## src/rtl/cpu_ctrl_pkg.sv

```systemverilog
// -----------------------------------------------------------------------------
// cpu_ctrl_pkg
//   Shared definitions for the pipeline control blocks:
//     - register address width and forwarding select width
//     - forwarding select encoding (matches the EX operand mux data order)
//     - shadow-stage records used to track in-flight destination registers
// -----------------------------------------------------------------------------
package cpu_ctrl_pkg;

    localparam int NB_REG = 5;
    localparam int NB_SEL = 2;

    // Operand mux select encoding; 2'b11 is never driven.
    localparam logic [NB_SEL-1:0] FWD_REGFILE = 2'b00;
    localparam logic [NB_SEL-1:0] FWD_MEMWB   = 2'b01;
    localparam logic [NB_SEL-1:0] FWD_EXMEM   = 2'b10;

    // ID/EX shadow record: enough to drive forwarding for the EX operands
    // and to spot a load whose result the next instruction needs.
    typedef struct packed {
        logic              valid;
        logic [NB_REG-1:0] rs;
        logic [NB_REG-1:0] rt;
        logic [NB_REG-1:0] rd;
        logic              reg_write;
        logic              mem_read;
    } idex_t;

    // EX/MEM and MEM/WB shadow record: only the producer side matters here.
    typedef struct packed {
        logic              valid;
        logic [NB_REG-1:0] rd;
        logic              reg_write;
    } exwb_t;

endpackage

```

## src/rtl/fwd_src_sel.sv

```systemverilog
// -----------------------------------------------------------------------------
// fwd_src_sel
//   Forwarding source select for one EX-stage operand. Purely combinational
//   priority compare: the EX/MEM producer (youngest) wins over MEM/WB, and
//   register 0 is never forwarded.
//
// Ports:
//   src              source register of the EX instruction for this operand
//   exmem_valid      EX/MEM holds a real instruction
//   exmem_reg_write  EX/MEM instruction writes the register file
//   exmem_rd         EX/MEM destination register
//   memwb_valid      MEM/WB holds a real instruction
//   memwb_reg_write  MEM/WB instruction writes the register file
//   memwb_rd         MEM/WB destination register
//   sel              operand mux select (FWD_REGFILE / FWD_MEMWB / FWD_EXMEM)
// -----------------------------------------------------------------------------
module fwd_src_sel
    import cpu_ctrl_pkg::*;
#(
    parameter int NB_REG = cpu_ctrl_pkg::NB_REG
) (
    input  logic [NB_REG-1:0] src,
    input  logic              exmem_valid,
    input  logic              exmem_reg_write,
    input  logic [NB_REG-1:0] exmem_rd,
    input  logic              memwb_valid,
    input  logic              memwb_reg_write,
    input  logic [NB_REG-1:0] memwb_rd,
    output logic [NB_SEL-1:0] sel
);

    logic exmem_hit;
    logic memwb_hit;

    assign exmem_hit = exmem_valid && exmem_reg_write
                       && (exmem_rd != '0) && (exmem_rd == src);
    assign memwb_hit = memwb_valid && memwb_reg_write
                       && (memwb_rd != '0) && (memwb_rd == src);

    always_comb begin
        sel = FWD_REGFILE;
        if (exmem_hit) begin
            sel = FWD_EXMEM;
        end else if (memwb_hit) begin
            sel = FWD_MEMWB;
        end
    end

endmodule

```

## src/rtl/fwd_hazard_ctrl.sv

```systemverilog
// -----------------------------------------------------------------------------
// fwd_hazard_ctrl
//   Control side of the EX-stage 3:1 operand muxes. Keeps a shadow copy of
//   the ID/EX, EX/MEM and MEM/WB destination info, drives the operand A/B
//   forward selects and detects load-use hazards (one-cycle stall + bubble).
//   All shadow state advances only when the debug unit's enable is high.
//
// Build option:
//   FWD_STATS_EN  when defined, o_stall_count / o_fwd_count are live
//                 wrapping counters; otherwise they are tied to 0 and no
//                 counter flops exist.
//
// Ports:
//   i_clk           system clock
//   i_rst           synchronous reset, active-high (wins over i_en)
//   i_en            pipeline advance enable; state frozen when 0
//   i_id_valid      ID stage holds a real instruction
//   i_id_rs         ID source register 1
//   i_id_rt         ID source register 2
//   i_id_rd         ID destination register (already rt/rd-resolved)
//   i_id_reg_write  ID instruction writes the register file
//   i_id_mem_read   ID instruction is a load
//   o_fwd_a         operand A mux select for the EX instruction
//   o_fwd_b         operand B mux select for the EX instruction
//   o_stall         hold PC and IF/ID this cycle
//   o_bubble        zero ID/EX control this cycle
//   o_stall_count   total enabled stall cycles
//   o_fwd_count     total enabled cycles with any non-zero forward select
// -----------------------------------------------------------------------------
module fwd_hazard_ctrl
    import cpu_ctrl_pkg::*;
#(
    parameter int NB_REG = cpu_ctrl_pkg::NB_REG,
    parameter int NB_SEL = cpu_ctrl_pkg::NB_SEL,
    parameter int NB_CNT = 32
) (
    input  logic              i_clk,
    input  logic              i_rst,
    input  logic              i_en,
    input  logic              i_id_valid,
    input  logic [NB_REG-1:0] i_id_rs,
    input  logic [NB_REG-1:0] i_id_rt,
    input  logic [NB_REG-1:0] i_id_rd,
    input  logic              i_id_reg_write,
    input  logic              i_id_mem_read,
    output logic [NB_SEL-1:0] o_fwd_a,
    output logic [NB_SEL-1:0] o_fwd_b,
    output logic              o_stall,
    output logic              o_bubble,
    output logic [NB_CNT-1:0] o_stall_count,
    output logic [NB_CNT-1:0] o_fwd_count
);

    idex_t idex;
    exwb_t exmem;
    exwb_t memwb;

    logic              stall;
    logic [NB_SEL-1:0] fwd_a;
    logic [NB_SEL-1:0] fwd_b;

    // Load-use: the load in EX has not produced data yet, so a dependent
    // instruction in ID must wait one cycle; it then picks the value up
    // from MEM/WB when it reaches EX.
    assign stall = i_id_valid && idex.valid && idex.mem_read
                   && (idex.rd != '0)
                   && ((idex.rd == i_id_rs) || (idex.rd == i_id_rt));

    always_ff @(posedge i_clk) begin
        if (i_rst) begin
            idex  <= '0;
            exmem <= '0;
            memwb <= '0;
        end else if (i_en) begin
            memwb <= exmem;
            exmem <= '{valid:     idex.valid,
                       rd:        idex.rd,
                       reg_write: idex.reg_write};
            if (stall || !i_id_valid) begin
                idex <= '0;
            end else begin
                idex <= '{valid:     1'b1,
                          rs:        i_id_rs,
                          rt:        i_id_rt,
                          rd:        i_id_rd,
                          reg_write: i_id_reg_write,
                          mem_read:  i_id_mem_read};
            end
        end
    end

    fwd_src_sel #(.NB_REG(NB_REG)) u_sel_a (
        .src             (idex.rs),
        .exmem_valid     (exmem.valid),
        .exmem_reg_write (exmem.reg_write),
        .exmem_rd        (exmem.rd),
        .memwb_valid     (memwb.valid),
        .memwb_reg_write (memwb.reg_write),
        .memwb_rd        (memwb.rd),
        .sel             (fwd_a)
    );

    fwd_src_sel #(.NB_REG(NB_REG)) u_sel_b (
        .src             (idex.rt),
        .exmem_valid     (exmem.valid),
        .exmem_reg_write (exmem.reg_write),
        .exmem_rd        (exmem.rd),
        .memwb_valid     (memwb.valid),
        .memwb_reg_write (memwb.reg_write),
        .memwb_rd        (memwb.rd),
        .sel             (fwd_b)
    );

    assign o_fwd_a  = fwd_a;
    assign o_fwd_b  = fwd_b;
    assign o_stall  = stall;
    assign o_bubble = stall;

`ifdef FWD_STATS_EN
    logic [NB_CNT-1:0] stall_cnt;
    logic [NB_CNT-1:0] fwd_cnt;

    // Counters wrap naturally at all-ones.
    always_ff @(posedge i_clk) begin
        if (i_rst) begin
            stall_cnt <= '0;
            fwd_cnt   <= '0;
        end else if (i_en) begin
            if (stall) begin
                stall_cnt <= stall_cnt + 1'b1;
            end
            if ((fwd_a != FWD_REGFILE) || (fwd_b != FWD_REGFILE)) begin
                fwd_cnt <= fwd_cnt + 1'b1;
            end
        end
    end

    assign o_stall_count = stall_cnt;
    assign o_fwd_count   = fwd_cnt;
`else
    assign o_stall_count = '0;
    assign o_fwd_count   = '0;
`endif

endmodule

```

## config.mk

```make
export PLATFORM = asap7
export DESIGN_NAME = fwd_hazard_ctrl
export DESIGN_NICKNAME = d
export VERILOG_FILES = /design/src/rtl/cpu_ctrl_pkg.sv /design/src/rtl/fwd_src_sel.sv /design/src/rtl/fwd_hazard_ctrl.sv
export SDC_FILE = /design/constraint.sdc
export NUM_CORES = 1
export LEC_CHECK = 0
export BUFFER_PORTS_ARGS = -buffer_cell BUFx2_ASAP7_75t_R
export CAP_MARGIN = 20
export CORE_UTILIZATION = 35
export CORNER = TC
export DETAILED_ROUTE_END_ITERATION = 8
export PLACE_DENSITY_LB_ADDON = 0.25
export SETUP_SLACK_MARGIN = 15.0
export SLEW_MARGIN = 20
export SYNTH_ARGS = -nofsm -noshare
export SYNTH_HDL_FRONTEND = slang
export SYNTH_HIERARCHICAL = 1
export SYNTH_MINIMUM_KEEP_SIZE = 0
export SYNTH_SLANG_ARGS = --single-unit
export TNS_END_PERCENT = 10
```

## constraint.sdc

```tcl
# times in ps, capacitances in fF
create_clock -name i_clk -period 340 [get_ports i_clk]
set_input_delay 68 -clock i_clk [delete_from_list [all_inputs] [get_ports i_clk]]
set_output_delay 68 -clock i_clk [all_outputs]
set_load 1 [all_outputs]
```

# --- Word-level counts from Yosys, hierarchy flattened ---
# Cells that the tools add are included.
op_classes:
  eq_ne: 6
  n_mux: 5
  reduce_logical: 18
ops:
  columns: ["cell", "n"]
  rows:
  - ["equality test 5 bit", 6]
  - ["2-to-1 mux 18 bit", 1]
  - ["nonzero test 5 bit", 3]
  - ["logical AND 1 bit", 12]
  - ["2-to-1 mux 2 bit", 2]
  - ["logical OR 1 bit", 2]
  - ["2-to-1 mux 1 bit", 2]
  - ["zero test 1 bit", 1]
totals:
  regBits: 32
  in_bits: 21
  out_inout_bits: 70
  wordCells: 41

# --- Longest topological paths before layout ---
# Gate-level depths: netlist (run 1).
depth:
  depth_word: 6
  ltp_mapped: 6
  depth_no_buf: 5

# --- Modules after synthesis ---
# The synthesis (run 1) kept the hierarchy.
by_module_without_submodules:
  columns: ["mod", "n_inst", "cells_per_inst", "area_each_um2", "seq_area_each_um2"]
  rows:
  - ["fwd_hazard_ctrl", 1, 203, 23.547, 9.331]
  - ["fwd_src_sel", 2, 23, 2.931, 0.000]

# --- Worst setup path after synthesis (run 1) ---
# Ideal clock, no wire load.
synth_timing:
  path_type: "flip-flop to output port"
  startpoint: "reg idex[4] (netlist name)"
  endpoint: "out o_stall"
  t_arrival_ps: 240.6
  required_ps: 272.0
  path_slack_ps: 31.4
  stages_incl_launch_ff: 7
  path_buffers: 2
  cell_sequence: "DFFHQNx1 -> XNOR2x2 -> OR5x1 -> AO21x2 -> BUFx6f -> INVx1 -> BUFx2"
synth_between:
  elab_chain_cells: 3
  elab_cells_between_ends: 6
  cone_classes: "eq/ne (2); reduce/logical (4)"
synth_lines:
  columns: ["item", "line_no", "source"]
  rows:
  - ["start: declaration", "fwd_hazard_ctrl.sv:54", "idex_t idex;"]
  - ["start signal: assignment", "fwd_hazard_ctrl.sv:82", "idex <= '{valid: 1'b1,"]
  - ["equality test 5 bit or nonzero test 5 bit (tied branches)", "fwd_hazard_ctrl.sv:67, fwd_hazard_ctrl.sv:66", null]
  - ["logical OR 1 bit or logical AND 1 bit (tied branches)", "fwd_hazard_ctrl.sv:67, fwd_hazard_ctrl.sv:66", null]
  - ["logical AND 1 bit (*)", "fwd_hazard_ctrl.sv:67", "&& ((idex.rd == i_id_rs) || (idex.rd == i_id_rt));"]
  - ["end: declaration", "fwd_hazard_ctrl.sv:48", "output logic o_stall,"]
# Mark *: on every way between the ends. The rest lies on a longest branch, timed or not.

# --- Final worst setup path (run 1) ---
layout_timing:
  startpoint: "reg idex[4] (netlist name)"
  endpoint: "out o_bubble"
layout_between:
  elab_chain_cells: 3
  elab_cells_between_ends: 6
  cone_classes: "eq/ne (2); reduce/logical (4)"
layout_lines:
  columns: ["item", "line_no", "source"]
  rows:
  - ["equality test 5 bit or nonzero test 5 bit (tied branches)", "fwd_hazard_ctrl.sv:67, fwd_hazard_ctrl.sv:66", null]
  - ["logical OR 1 bit or logical AND 1 bit (tied branches)", "fwd_hazard_ctrl.sv:67, fwd_hazard_ctrl.sv:66", null]
  - ["logical AND 1 bit (*)", "fwd_hazard_ctrl.sv:67", null]
  - ["end: declaration", "fwd_hazard_ctrl.sv:49", "output logic o_bubble,"]
# Marks and branches as above.

==> qor.txt, run 1 <==
CP Max Fanout - 5
Fin Hold WS - 33.7 ps
Final setup fails - 2
Max-cap violations - 0
Rows - 33
Final Hold Viols - 0
Cell taking the most area after synthesis - DFFHQNx1
Synth warn - 34
Hold Buf Count CTS - 0
Final setup margin - -2.82 ps
Most frequent cells in the layout - 64 x TIELOx1, 34 x INVx1, 31 x DFFHQNx1, 27 x BUFx2, 17 x AO32x1
Leakage - 24.5 nW
Routed len/inst - 1.56 microns
Setup crit start kind - flop
Initial DRC count - 34
Residual DRC - 0
Placed cell area - 30.5 sq um
Initial Util - 0.362
Final min period - 343 ps
Violated checks - setup timing
GRT overflow - 0
CP Cell Sequence - XNOR2x2 -> OR5x1 -> AO21x2 -> INVx2 -> BUFx3
Syn-to-layout area delta - 9.22%
PortBufs - 26
Synthesized area - 29.4 sq um
Die span in x - 11.2 microns
Root buffer cell - BUFx2
Number of buffers created by CTS - 5
Total clock sinks - 32
Most common cell after layout, fill and taps aside - TIELOx1
Area of the die - 125 sq um
All-Layer GR Usage - 0.0510
Synthesized area per cell - 0.118 sq um
Die height - 11.2 microns
Area contributors post-synth - DFFHQNx1 32%, BUFx2 18%, AO32x1 6.7%
Final Cell Area - 32.1 sq um
Antenna Nets Post-Route - 0
Synth Register Bits - 32
Routed WL - 542 microns
Critical path type - flop to output port
Pwr Density - 7360 nW/um^2
First-pass GRT wire length - 815 microns
Sequential share of the synthesized area - 0.317
Actual slew at the worst max-slew pin - 113 ps
Layout cell share with drive strength beyond 1 - 0.333
Final Max Slew Viols - 0
Via/cell ratio - 5.50
N_diodes - 0
Vias in the first global route - 1,828
Crit share post-route - 1.01
Global placer's final weighted congestion - 0.546
Slowest stage cell, crit path - DFFHQNx1
Worst-path clk slew - 32 ps
Hold crit path type - primary input to flop
Nets@finish - 302
Outcome - finished, violations left
CP peak stage delay - 75 ps
Clock Skew - 4.47 ps
Post-Syn Instances - 249
DP HPWL - 418 microns
Worst Path Arrival - 275 ps
Htree depth - 2
Largest net degree at the start of global routing - 29
Slew HR - 0.647
Post-synthesis cell type count - 22
CP endpoint kind - output port
Maximum clock rate - 2920 MHz
Filler Cell Count - 448
Vias - 1,913
Required @ worst endpoint - 272 ps
1st-pass router iterations - 4
CTS tree - built
Unrepaired setup endpoints after global routing - true
I/O Pins - 91
Clock latency on the worst-skew pair - 51 ps
Share of the synthesized area in the top cell type - 0.317
VDD IR max - 0.00167 V
Core box area - 81.3 sq um
Clock buffer depth - 2
[path summary, 6_finish.rpt]
check / slack [ps] / from / end / cells after the start
worst max register to register: 74 / idex[4] / idex[10] / 5
worst min register to register: 64 / idex[0] / idex[0] / 2
worst min-delay path: 34 / i_id_rd[0] / idex[2] / 2
worst max-delay path: -3 / idex[4] / o_bubble / 5
[flip-flops by register name, summed over array words and instances, names as in the netlist]
| register | count |
|---|---|
| memwb | 7 |
| idex | 18 |
| exmem | 7 |
[power breakdown]
part | leakage, nW | switching (mW) | internal [mW]
registers | 7.21 | 0.00330 | 0.117
clock network | 0.691 | 0.0389 | 0.0268
logic | 16.6 | 0.0256 | 0.0250
[logic make-up after synthesis]
logic type,synth area share
compound gates,0.159
xor+xnor,0.145
buf+inv,0.254
flops,0.317
other cells,0.00149
simple gates,0.123
[final cells by class]
| cell class | count | area [sq um] | share of cell area |
|---|---|---|---|
| Inverter | 39 | 1.78 | 0.0554 |
| Tap cell | 66 | 1.92 | 0.0599 |
| Clock inverter | 1 | 0.0729 | 0.00227 |
| Multi-Input combinational cell | 101 | 12.6 | 0.392 |
| Timing Repair Buffer | 38 | 3.00 | 0.0935 |
| Tie cell | 64 | 2.80 | 0.0872 |
| Clock buffer | 7 | 0.598 | 0.0186 |
| Sequential cell | 32 | 9.35 | 0.291 |
[Yosys cell counts, drive strengths merged]
cell type  count
BUF           76
INV           39
DFFHQN        32
XNOR2         18
AO32          17
NAND2         16
OA211         16
XOR2           8
AO21           5
OR4            5
OR5            4
AND3           3
AND4           2
AOI21          2
NOR3           2
AND5           1
AO22           1
NOR2           1
TIELO          1
[worst max-delay path: cells and delay by family (launching register included)]
kind / cells / cell delay, ps
AOI/OAI and AO/OA: 1 / 30
xor gates and xnor gates: 1 / 42
buffers and inverters: 2 / 26
DFF: 1 / 75
and+or+nand+nor: 1 / 49
[routing by layer]
metal	vias to the layer above	global-route usage	wire, microns
M1	745	-	-
M2	967	0.106	204
M3	147	0.0877	224
M4	54	0.0308	64
M5	0	0.0287	49
M6	0	0	0
M7	-	0	0
[metrics by stage]
step | power, mW | setup TNS, ps | setup slack (ps) | util | cells
4_1_cts | 0.237 | -0.0621 | -0.0621 | 0.394 | 347
5_1_grt | 0.245 | -16.7 | -8.47 | 0.395 | 348
2_1_floorplan | 0.177 | 0 | 31.4 | - | 312
3_5_place_dp | 0.173 | 0 | 47.3 | 0.375 | 331
3_3_place_gp | 0.173 | 0 | 47.0 | 0.375 | 331
6_report | 0.236 | -5.62 | -2.82 | 0.395 | 348
[timing repair]
action | 4_1_cts | 5_1_grt
setup endpoints to repair | 6 | 6
resized for setup | 12 | 0
pin swaps | 10 | 5
setup buffers | 8 | 1
hold endpoints to repair | 0 | 0
No activity file was read; power rests on OpenSTA's default activity.
==> run 2: changes to the inputs <==
Settings changed: CELL_PAD_IN_SITES_DETAIL_PLACEMENT from default to 1, CELL_PAD_IN_SITES_GLOBAL_PLACEMENT from default to 2, CORE_UTILIZATION 35 to 29.
==> run 2 against run 1 <==
Compared with the run above:
- the flow now finishes without violations
- routed wire length is 11% higher
- flip-flop and latch count did not move
- die area rose by 17%
- first-iteration DRC count shrank 5.9%
- design area increased by 0.41%
- worst hold slack worse by 0.52 ps
- critical path type unchanged
- largest cell class unchanged
- largest power group unchanged
==> qor.txt, run 2 (same netlist as run 1, synthesis figures left out) <==
Unrepaired setup endpoints after global routing - true
Maximum clock rate - 2970 MHz (+1.9%)
Nets@finish - 301 (-0.33%)
Htree depth - 2 (unchanged)
Die span in x - 12.1 microns (+8.1%)
First-pass GRT wire length - 914 microns (+12%)
Vias - 1,927 (+0.73%)
Number of buffers created by CTS - 5 (unchanged)
Largest net degree at the start of global routing - 29 (unchanged)
Area of the die - 146 sq um (+17%)
DP HPWL - 470 microns (+12%)
Vias in the first global route - 1,895 (+3.7%)
Die height - 12.1 microns (+8.1%)
Register area - 9.36 sq um (+0.16%)
Hold path endpoint - idex[2]
Layout cell share with drive strength beyond 1 - 0.336 (+0.00238)
Clock Skew - 5.34 ps (+0.876 ps)
Global placer's final weighted congestion - 0.541 (-0.84%)
VDD IR max - 0.00140 V (-16%)
Fin Hold WS - 33.2 ps (-0.524 ps)
GRT overflow - 0 (unchanged)
N_diodes - 0 (unchanged)
Most common cell after layout, fill and taps aside - TIELOx1
Leakage - 24.4 nW (-0.50%)
Largest register FFs - 18 (unchanged)
Routed WL - 600 microns (+11%)
Slew HR - 0.640 (-0.00690)
Final Max Slew Viols - 0 (unchanged)
Reg-to-Reg End - idex[11]
Worst hold path stage count - 2 (unchanged)
Initial Util - 0.293 (-0.0686)
CTS tree - built
CP Max Fanout - 5 (unchanged)
Final min period - 337 ps (-6.29 ps)
Via/cell ratio - 5.44 (-0.98%)
Worst Path Arrival - 269 ps (-6 ps)
Crit. Startpoint - idex[6]
Residual DRC - 0 (unchanged)
Area of the multi-input gates - 12.6 sq um (unchanged)
Setup_tns - 0 ps (+5.62 ps)
Rows - 37 (+12%)
Routed len/inst - 1.69 microns (+8.8%)
Crit share post-route - 0.990 (-0.0185)
CP endpoint kind - output port
Syn-to-layout area delta - 9.67%
Initial DRC count - 32 (-5.9%)
Clock latency on the worst-skew pair - 52 ps (about the same)
Max-cap violations - 0 (unchanged)
Pwr Density - 7380 nW/um^2 (+0.20%)
Hold Buf Count CTS - 0 (unchanged)
Worst-path clk slew - 32 ps (about the same)
Most frequent cells in the layout - 64 x TIELOx1, 33 x INVx1, 30 x DFFHQNx1, 29 x BUFx2, 17 x AO32x1
Outcome - finished, final reports clean
1st-pass router iterations - 3 (-1)
Actual slew at the worst max-slew pin - 115 ps (+2.21 ps)
Hold crit path type - primary input to flop
Setup crit start kind - flop
Final setup fails - 0 (-2)
Cells on worst reg2reg path - 5 (unchanged)
I/O Pins - 91 (unchanged)
Antenna Nets Post-Route - 0 (unchanged)
Root buffer cell - BUFx2
Worst R2R Setup Slack - 80 ps (+6 ps)
Top Registers - idex x18, exmem x7, memwb x7
Total clock sinks - 32 (unchanged)
Clock buffer depth - 2 (unchanged)
Reg with most FFs - idex
Final Hold Viols - 0 (unchanged)
All-Layer GR Usage - 0.0491 (-0.00187)
PortBufs - 26 (unchanged)
Required @ worst endpoint - 272 ps (about the same)
Core box area - 100 sq um (+23%)
R2r startpoint - idex[6]
Filler Cell Count - 624 (+39%)
Critical path type - flop to output port
Hold wc startpoint - i_id_rd[0]
[run 2: cell count changes in the layout (fill, tap and decap cells not counted)]
cell | previous run | this run
BUFx10 | 0 | 1
INVx2 | 5 | 6
DFFHQNx1 | 31 | 30
INVx3 | 1 | 0
BUFx2 | 27 | 29
BUFx4f | 2 | 0
DFFHQNx2 | 1 | 2
BUFx3 | 16 | 14
INVx1 | 34 | 33
[run 2: how the worst max path moves through the flow]
stage | to | slack [ps] | depth (start not counted)
2_1_floorplan | o_stall | 31 | 6
3_3_place_gp | o_bubble | 46 | 6
3_5_place_dp | o_bubble | 45 | 6
4_1_cts | o_bubble | 0.1 | 5
5_1_grt | o_bubble | -8 | 5
6_report | o_bubble | 3 | 5
[run 2: cell type report]
| type | count | area share |
|---|---|---|
| inverter | 39 | 0.0556 |
| multi-input combinational | 101 | 0.391 |
| sequential | 32 | 0.290 |
| clock buffer | 7 | 0.0199 |
| tap | 74 | 0.0669 |
| timing repair buffer | 37 | 0.0900 |
| tie | 64 | 0.0868 |
[run 2: worst max-delay path, cell delays in order, from the launching register on]
cell and delay, ps:
DFFHQNx1 74, XNOR2x2 43, OR5x1 45, AO21x2 29
INVx2 9, BUFx3 17
[run 2: routing by layer]
metal	vias up	track usage	part of all wire	wire (microns)
M7	-	0	0	0
M6	0	0	0	0
M5	0	0.0236	0.075	45
M4	61	0.0255	0.082	49
M3	118	0.0876	0.43	260
M2	1003	0.107	0.41	244
M1	745	-	-	-
[run 2: repair_timing]
action | in CTS | in global routing
setup buffers | 8 | 0
gates resized for setup | 8 | 5
pin swaps | 6 | 6
hold endpoints to repair | 0 | 0
setup endpoints to repair | 6 | 6
[run 2: power breakdown]
group          internal [mW]  switching, mW  total (mW)
Sequential             0.117        0.00325       0.120
Combinational         0.0249         0.0258      0.0507
Clock                 0.0301         0.0370      0.0671
[run 2: per-stage QoR]
step	worst slack (ps)	instances	util	power (mW)	instance area, sq um
after floorplan	31.4	312	-	0.177	32.2
after global placement	45.9	339	0.306	0.173	30.7
after detailed placement	44.9	339	0.306	0.173	30.7
after CTS	0.107	354	0.321	0.239	32.2
after global routing	-7.73	354	0.321	0.247	32.3
final	3.47	354	0.321	0.238	32.3
==> run 3: changes to the inputs <==
Settings changed: PLACE_DENSITY from default to 0.79, PLACE_DENSITY_LB_ADDON 0.25 to default.
Clock period 340 ps to 360 ps, I/O delays scaled along.
==> run 3 against run 2 <==
Compared with the run above:
- combinational power fell by 6.1%
- design area rose by 0.81%
- worst hold slack improved by 3.5 ps
- die area did not move
- routed wire length fell by 4.2%
- non-clock buffer count fell by 1
- first-iteration DRC count rose by 47%
- final cell count did not move
- largest cell class unchanged
- largest power group unchanged
==> qor.txt, run 3 (same netlist as run 1, synthesis figures left out) <==
Top Registers - idex x18, exmem x7, memwb x7
Syn-to-layout area delta - 10.6%
Via/cell ratio - 5.41 (-0.57%)
First-pass GRT wire length - 895 microns (-2.1%)
Rows - 37 (unchanged)
Sequential fraction of design power - 0.446 (-0.059)
Core box area - 100 sq um (unchanged)
1st-pass router iterations - 3 (unchanged)
CP endpoint kind - output port
Reg with most FFs - idex
Psw - 0.0659 mW (-0.15%)
Critical path type - flop to output port
Design internal power - 0.188 mW (+9.3%)
Clock Skew - 4.40 ps (-0.947 ps)
R2r startpoint - idex[2]
Worst-path clk slew - 32 ps (about the same)
Final Max Slew Viols - 0 (unchanged)
Worst setup path endpoint - o_bubble
Layout cell share with drive strength beyond 1 - 0.325 (-0.0107)
Routed len/inst - 1.62 microns (-4.2%)
CP Max Fanout - 5 (unchanged)
DP HPWL - 461 microns (-2.0%)
Most frequent cells in the layout - 64 x TIELOx1, 35 x INVx1, 31 x BUFx2, 31 x DFFHQNx1, 17 x AO32x1
All-Layer GR Usage - 0.0474 (-0.00165)
GRT overflow - 0 (unchanged)
Final Hold Viols - 0 (unchanged)
Hold crit path type - primary input to flop
Vias in the first global route - 1,824 (-3.7%)
Nets@finish - 300 (-0.33%)
Routed WL - 575 microns (-4.2%)
Initial DRC count - 47 (+47%)
Clock network power share - 0.366 (+0.084)
Antenna Nets Post-Route - 0 (unchanged)
Residual DRC - 0 (unchanged)
Die span in x - 12.1 microns (unchanged)
Crit share post-route - 0.961
Pwr Density - 7800 nW/um^2 (+5.8%)
Largest register FFs - 18 (unchanged)
Die height - 12.1 microns (unchanged)
Maximum clock rate - 2890 MHz
Required @ worst endpoint - 288 ps (+16 ps)
Area of the die - 146 sq um (unchanged)
Slew HR - 0.649 (+0.00899)
Max-cap violations - 0 (unchanged)
Worst Path Arrival - 274 ps (+5 ps)
VDD IR max - 0.00241 V (+73%)
N_diodes - 0 (unchanged)
Cells on worst reg2reg path - 5 (unchanged)
Combinational share of power - 0.188 (-0.025)
CTS tree - built
Total clock sinks - 32 (unchanged)
Unrepaired setup endpoints after global routing - true
Initial Util - 0.293 (unchanged)
I/O Pins - 91 (unchanged)
Final min period - 346 ps
PortBufs - 26 (unchanged)
Final setup fails - 0 (unchanged)
Crit. Startpoint - idex[2]
Fin Hold WS - 36.7 ps (+3.47 ps)
Root buffer cell - BUFx2
Largest net degree at the start of global routing - 29 (unchanged)
Setup_tns - 0 ps (unchanged)
Outcome - finished, final reports clean
Switching Fraction - 0.260 (-0.0177)
Setup crit start kind - flop
Most common cell after layout, fill and taps aside - TIELOx1
Hold Buf Count CTS - 0 (unchanged)
Tot Pwr - 0.254 mW (+6.7%)
Actual slew at the worst max-slew pin - 112 ps (-2.88 ps)
Number of buffers created by CTS - 5 (unchanged)
Worst R2R Setup Slack - 96 ps (+16 ps)
Global placer's final weighted congestion - 0.527 (-2.7%)
Clock buffer depth - 2 (unchanged)
Vias - 1,916 (-0.57%)
Leakage - 24.6 nW (+1.2%)
Clock latency on the worst-skew pair - 52 ps (about the same)
Reg-to-Reg End - idex[14]
Htree depth - 2 (unchanged)
run 3: cell count changes in the layout (fill, tap and decap cells not counted):
cell / previous run / this run
BUFx2: 29 / 31
BUFx24: 0 / 1
BUFx3: 14 / 10
DFFHQNx1: 30 / 31
DFFHQNx2: 2 / 1
INVx1: 33 / 35
INVx2: 6 / 4
INVx3: 0 / 1
run 3: layer usage:
layer | up-vias | wire length, microns | global-route usage
M1 | 738 | - | -
M2 | 996 | 230 | 0.104
M3 | 130 | 251 | 0.0830
M4 | 52 | 50 | 0.0244
M5 | 0 | 42 | 0.0242
M6 | 0 | 0 | 0
M7 | - | 0 | 0
run 3: area by class of cell:
cell class | instances | area, sq um
fillers | 612 | 67.8
multi-input cells | 101 | 12.6
tie cells | 64 | 2.80
flip-flops and latches | 32 | 9.35
clock buffers | 7 | 1.01
inverters | 39 | 1.76
well taps | 74 | 2.16
clock inverters | 1 | 0.0729
repair buffers | 36 | 2.77
run 3: timing repair:
action                                  CTS  global route
setup buffers                             7             1
pin swaps                                 4             6
resized for setup                         6             1
endpoints found under the setup margin    6             5
run 3: critical path, stage by stage, from the launching register on:
cell	delay, ps
DFFHQNx1	75
XNOR2x2	43
OR5x1	47
AO21x2	29
INVx2	9
BUFx2	18
run 3: how the worst min path moves through the flow:
| stage | slack, ps | cells past startpoint | startpoint | to |
|---|---|---|---|---|
| floorplan | 63 | 2 | idex[0] | idex[0] |
| global placement | 65 | 2 | idex[0] | idex[0] |
| detailed placement | 66 | 2 | idex[0] | idex[0] |
| CTS | 36 | 2 | i_id_rd[1] | idex[3] |
| global route | 34 | 2 | i_id_reg_write | idex[1] |
| finish | 37 | 2 | i_id_rd[1] | idex[3] |
run 3: stage by stage:
step | instances | setup slack [ps] | area [sq um] | util
2_1_floorplan | 312 | 47.4 | 32.2 | -
3_3_place_gp | 338 | 59.9 | 30.6 | 0.305
3_5_place_dp | 338 | 58.8 | 30.6 | 0.305
4_1_cts | 353 | 11.4 | 32.4 | 0.323
5_1_grt | 354 | 4.82 | 32.5 | 0.324
6_report | 354 | 14.1 | 32.5 | 0.324
run 3: power by group through the flow:
stage	sequential, mW	combinational [mW]	clock, mW
6_report	0.113	0.0476	0.0928
5_1_grt	0.113	0.0505	0.0976
4_1_cts	0.113	0.0470	0.0935
3_5_place_dp	0.118	0.0451	0
3_3_place_gp	0.118	0.0447	0
2_1_floorplan	0.118	0.0493	0
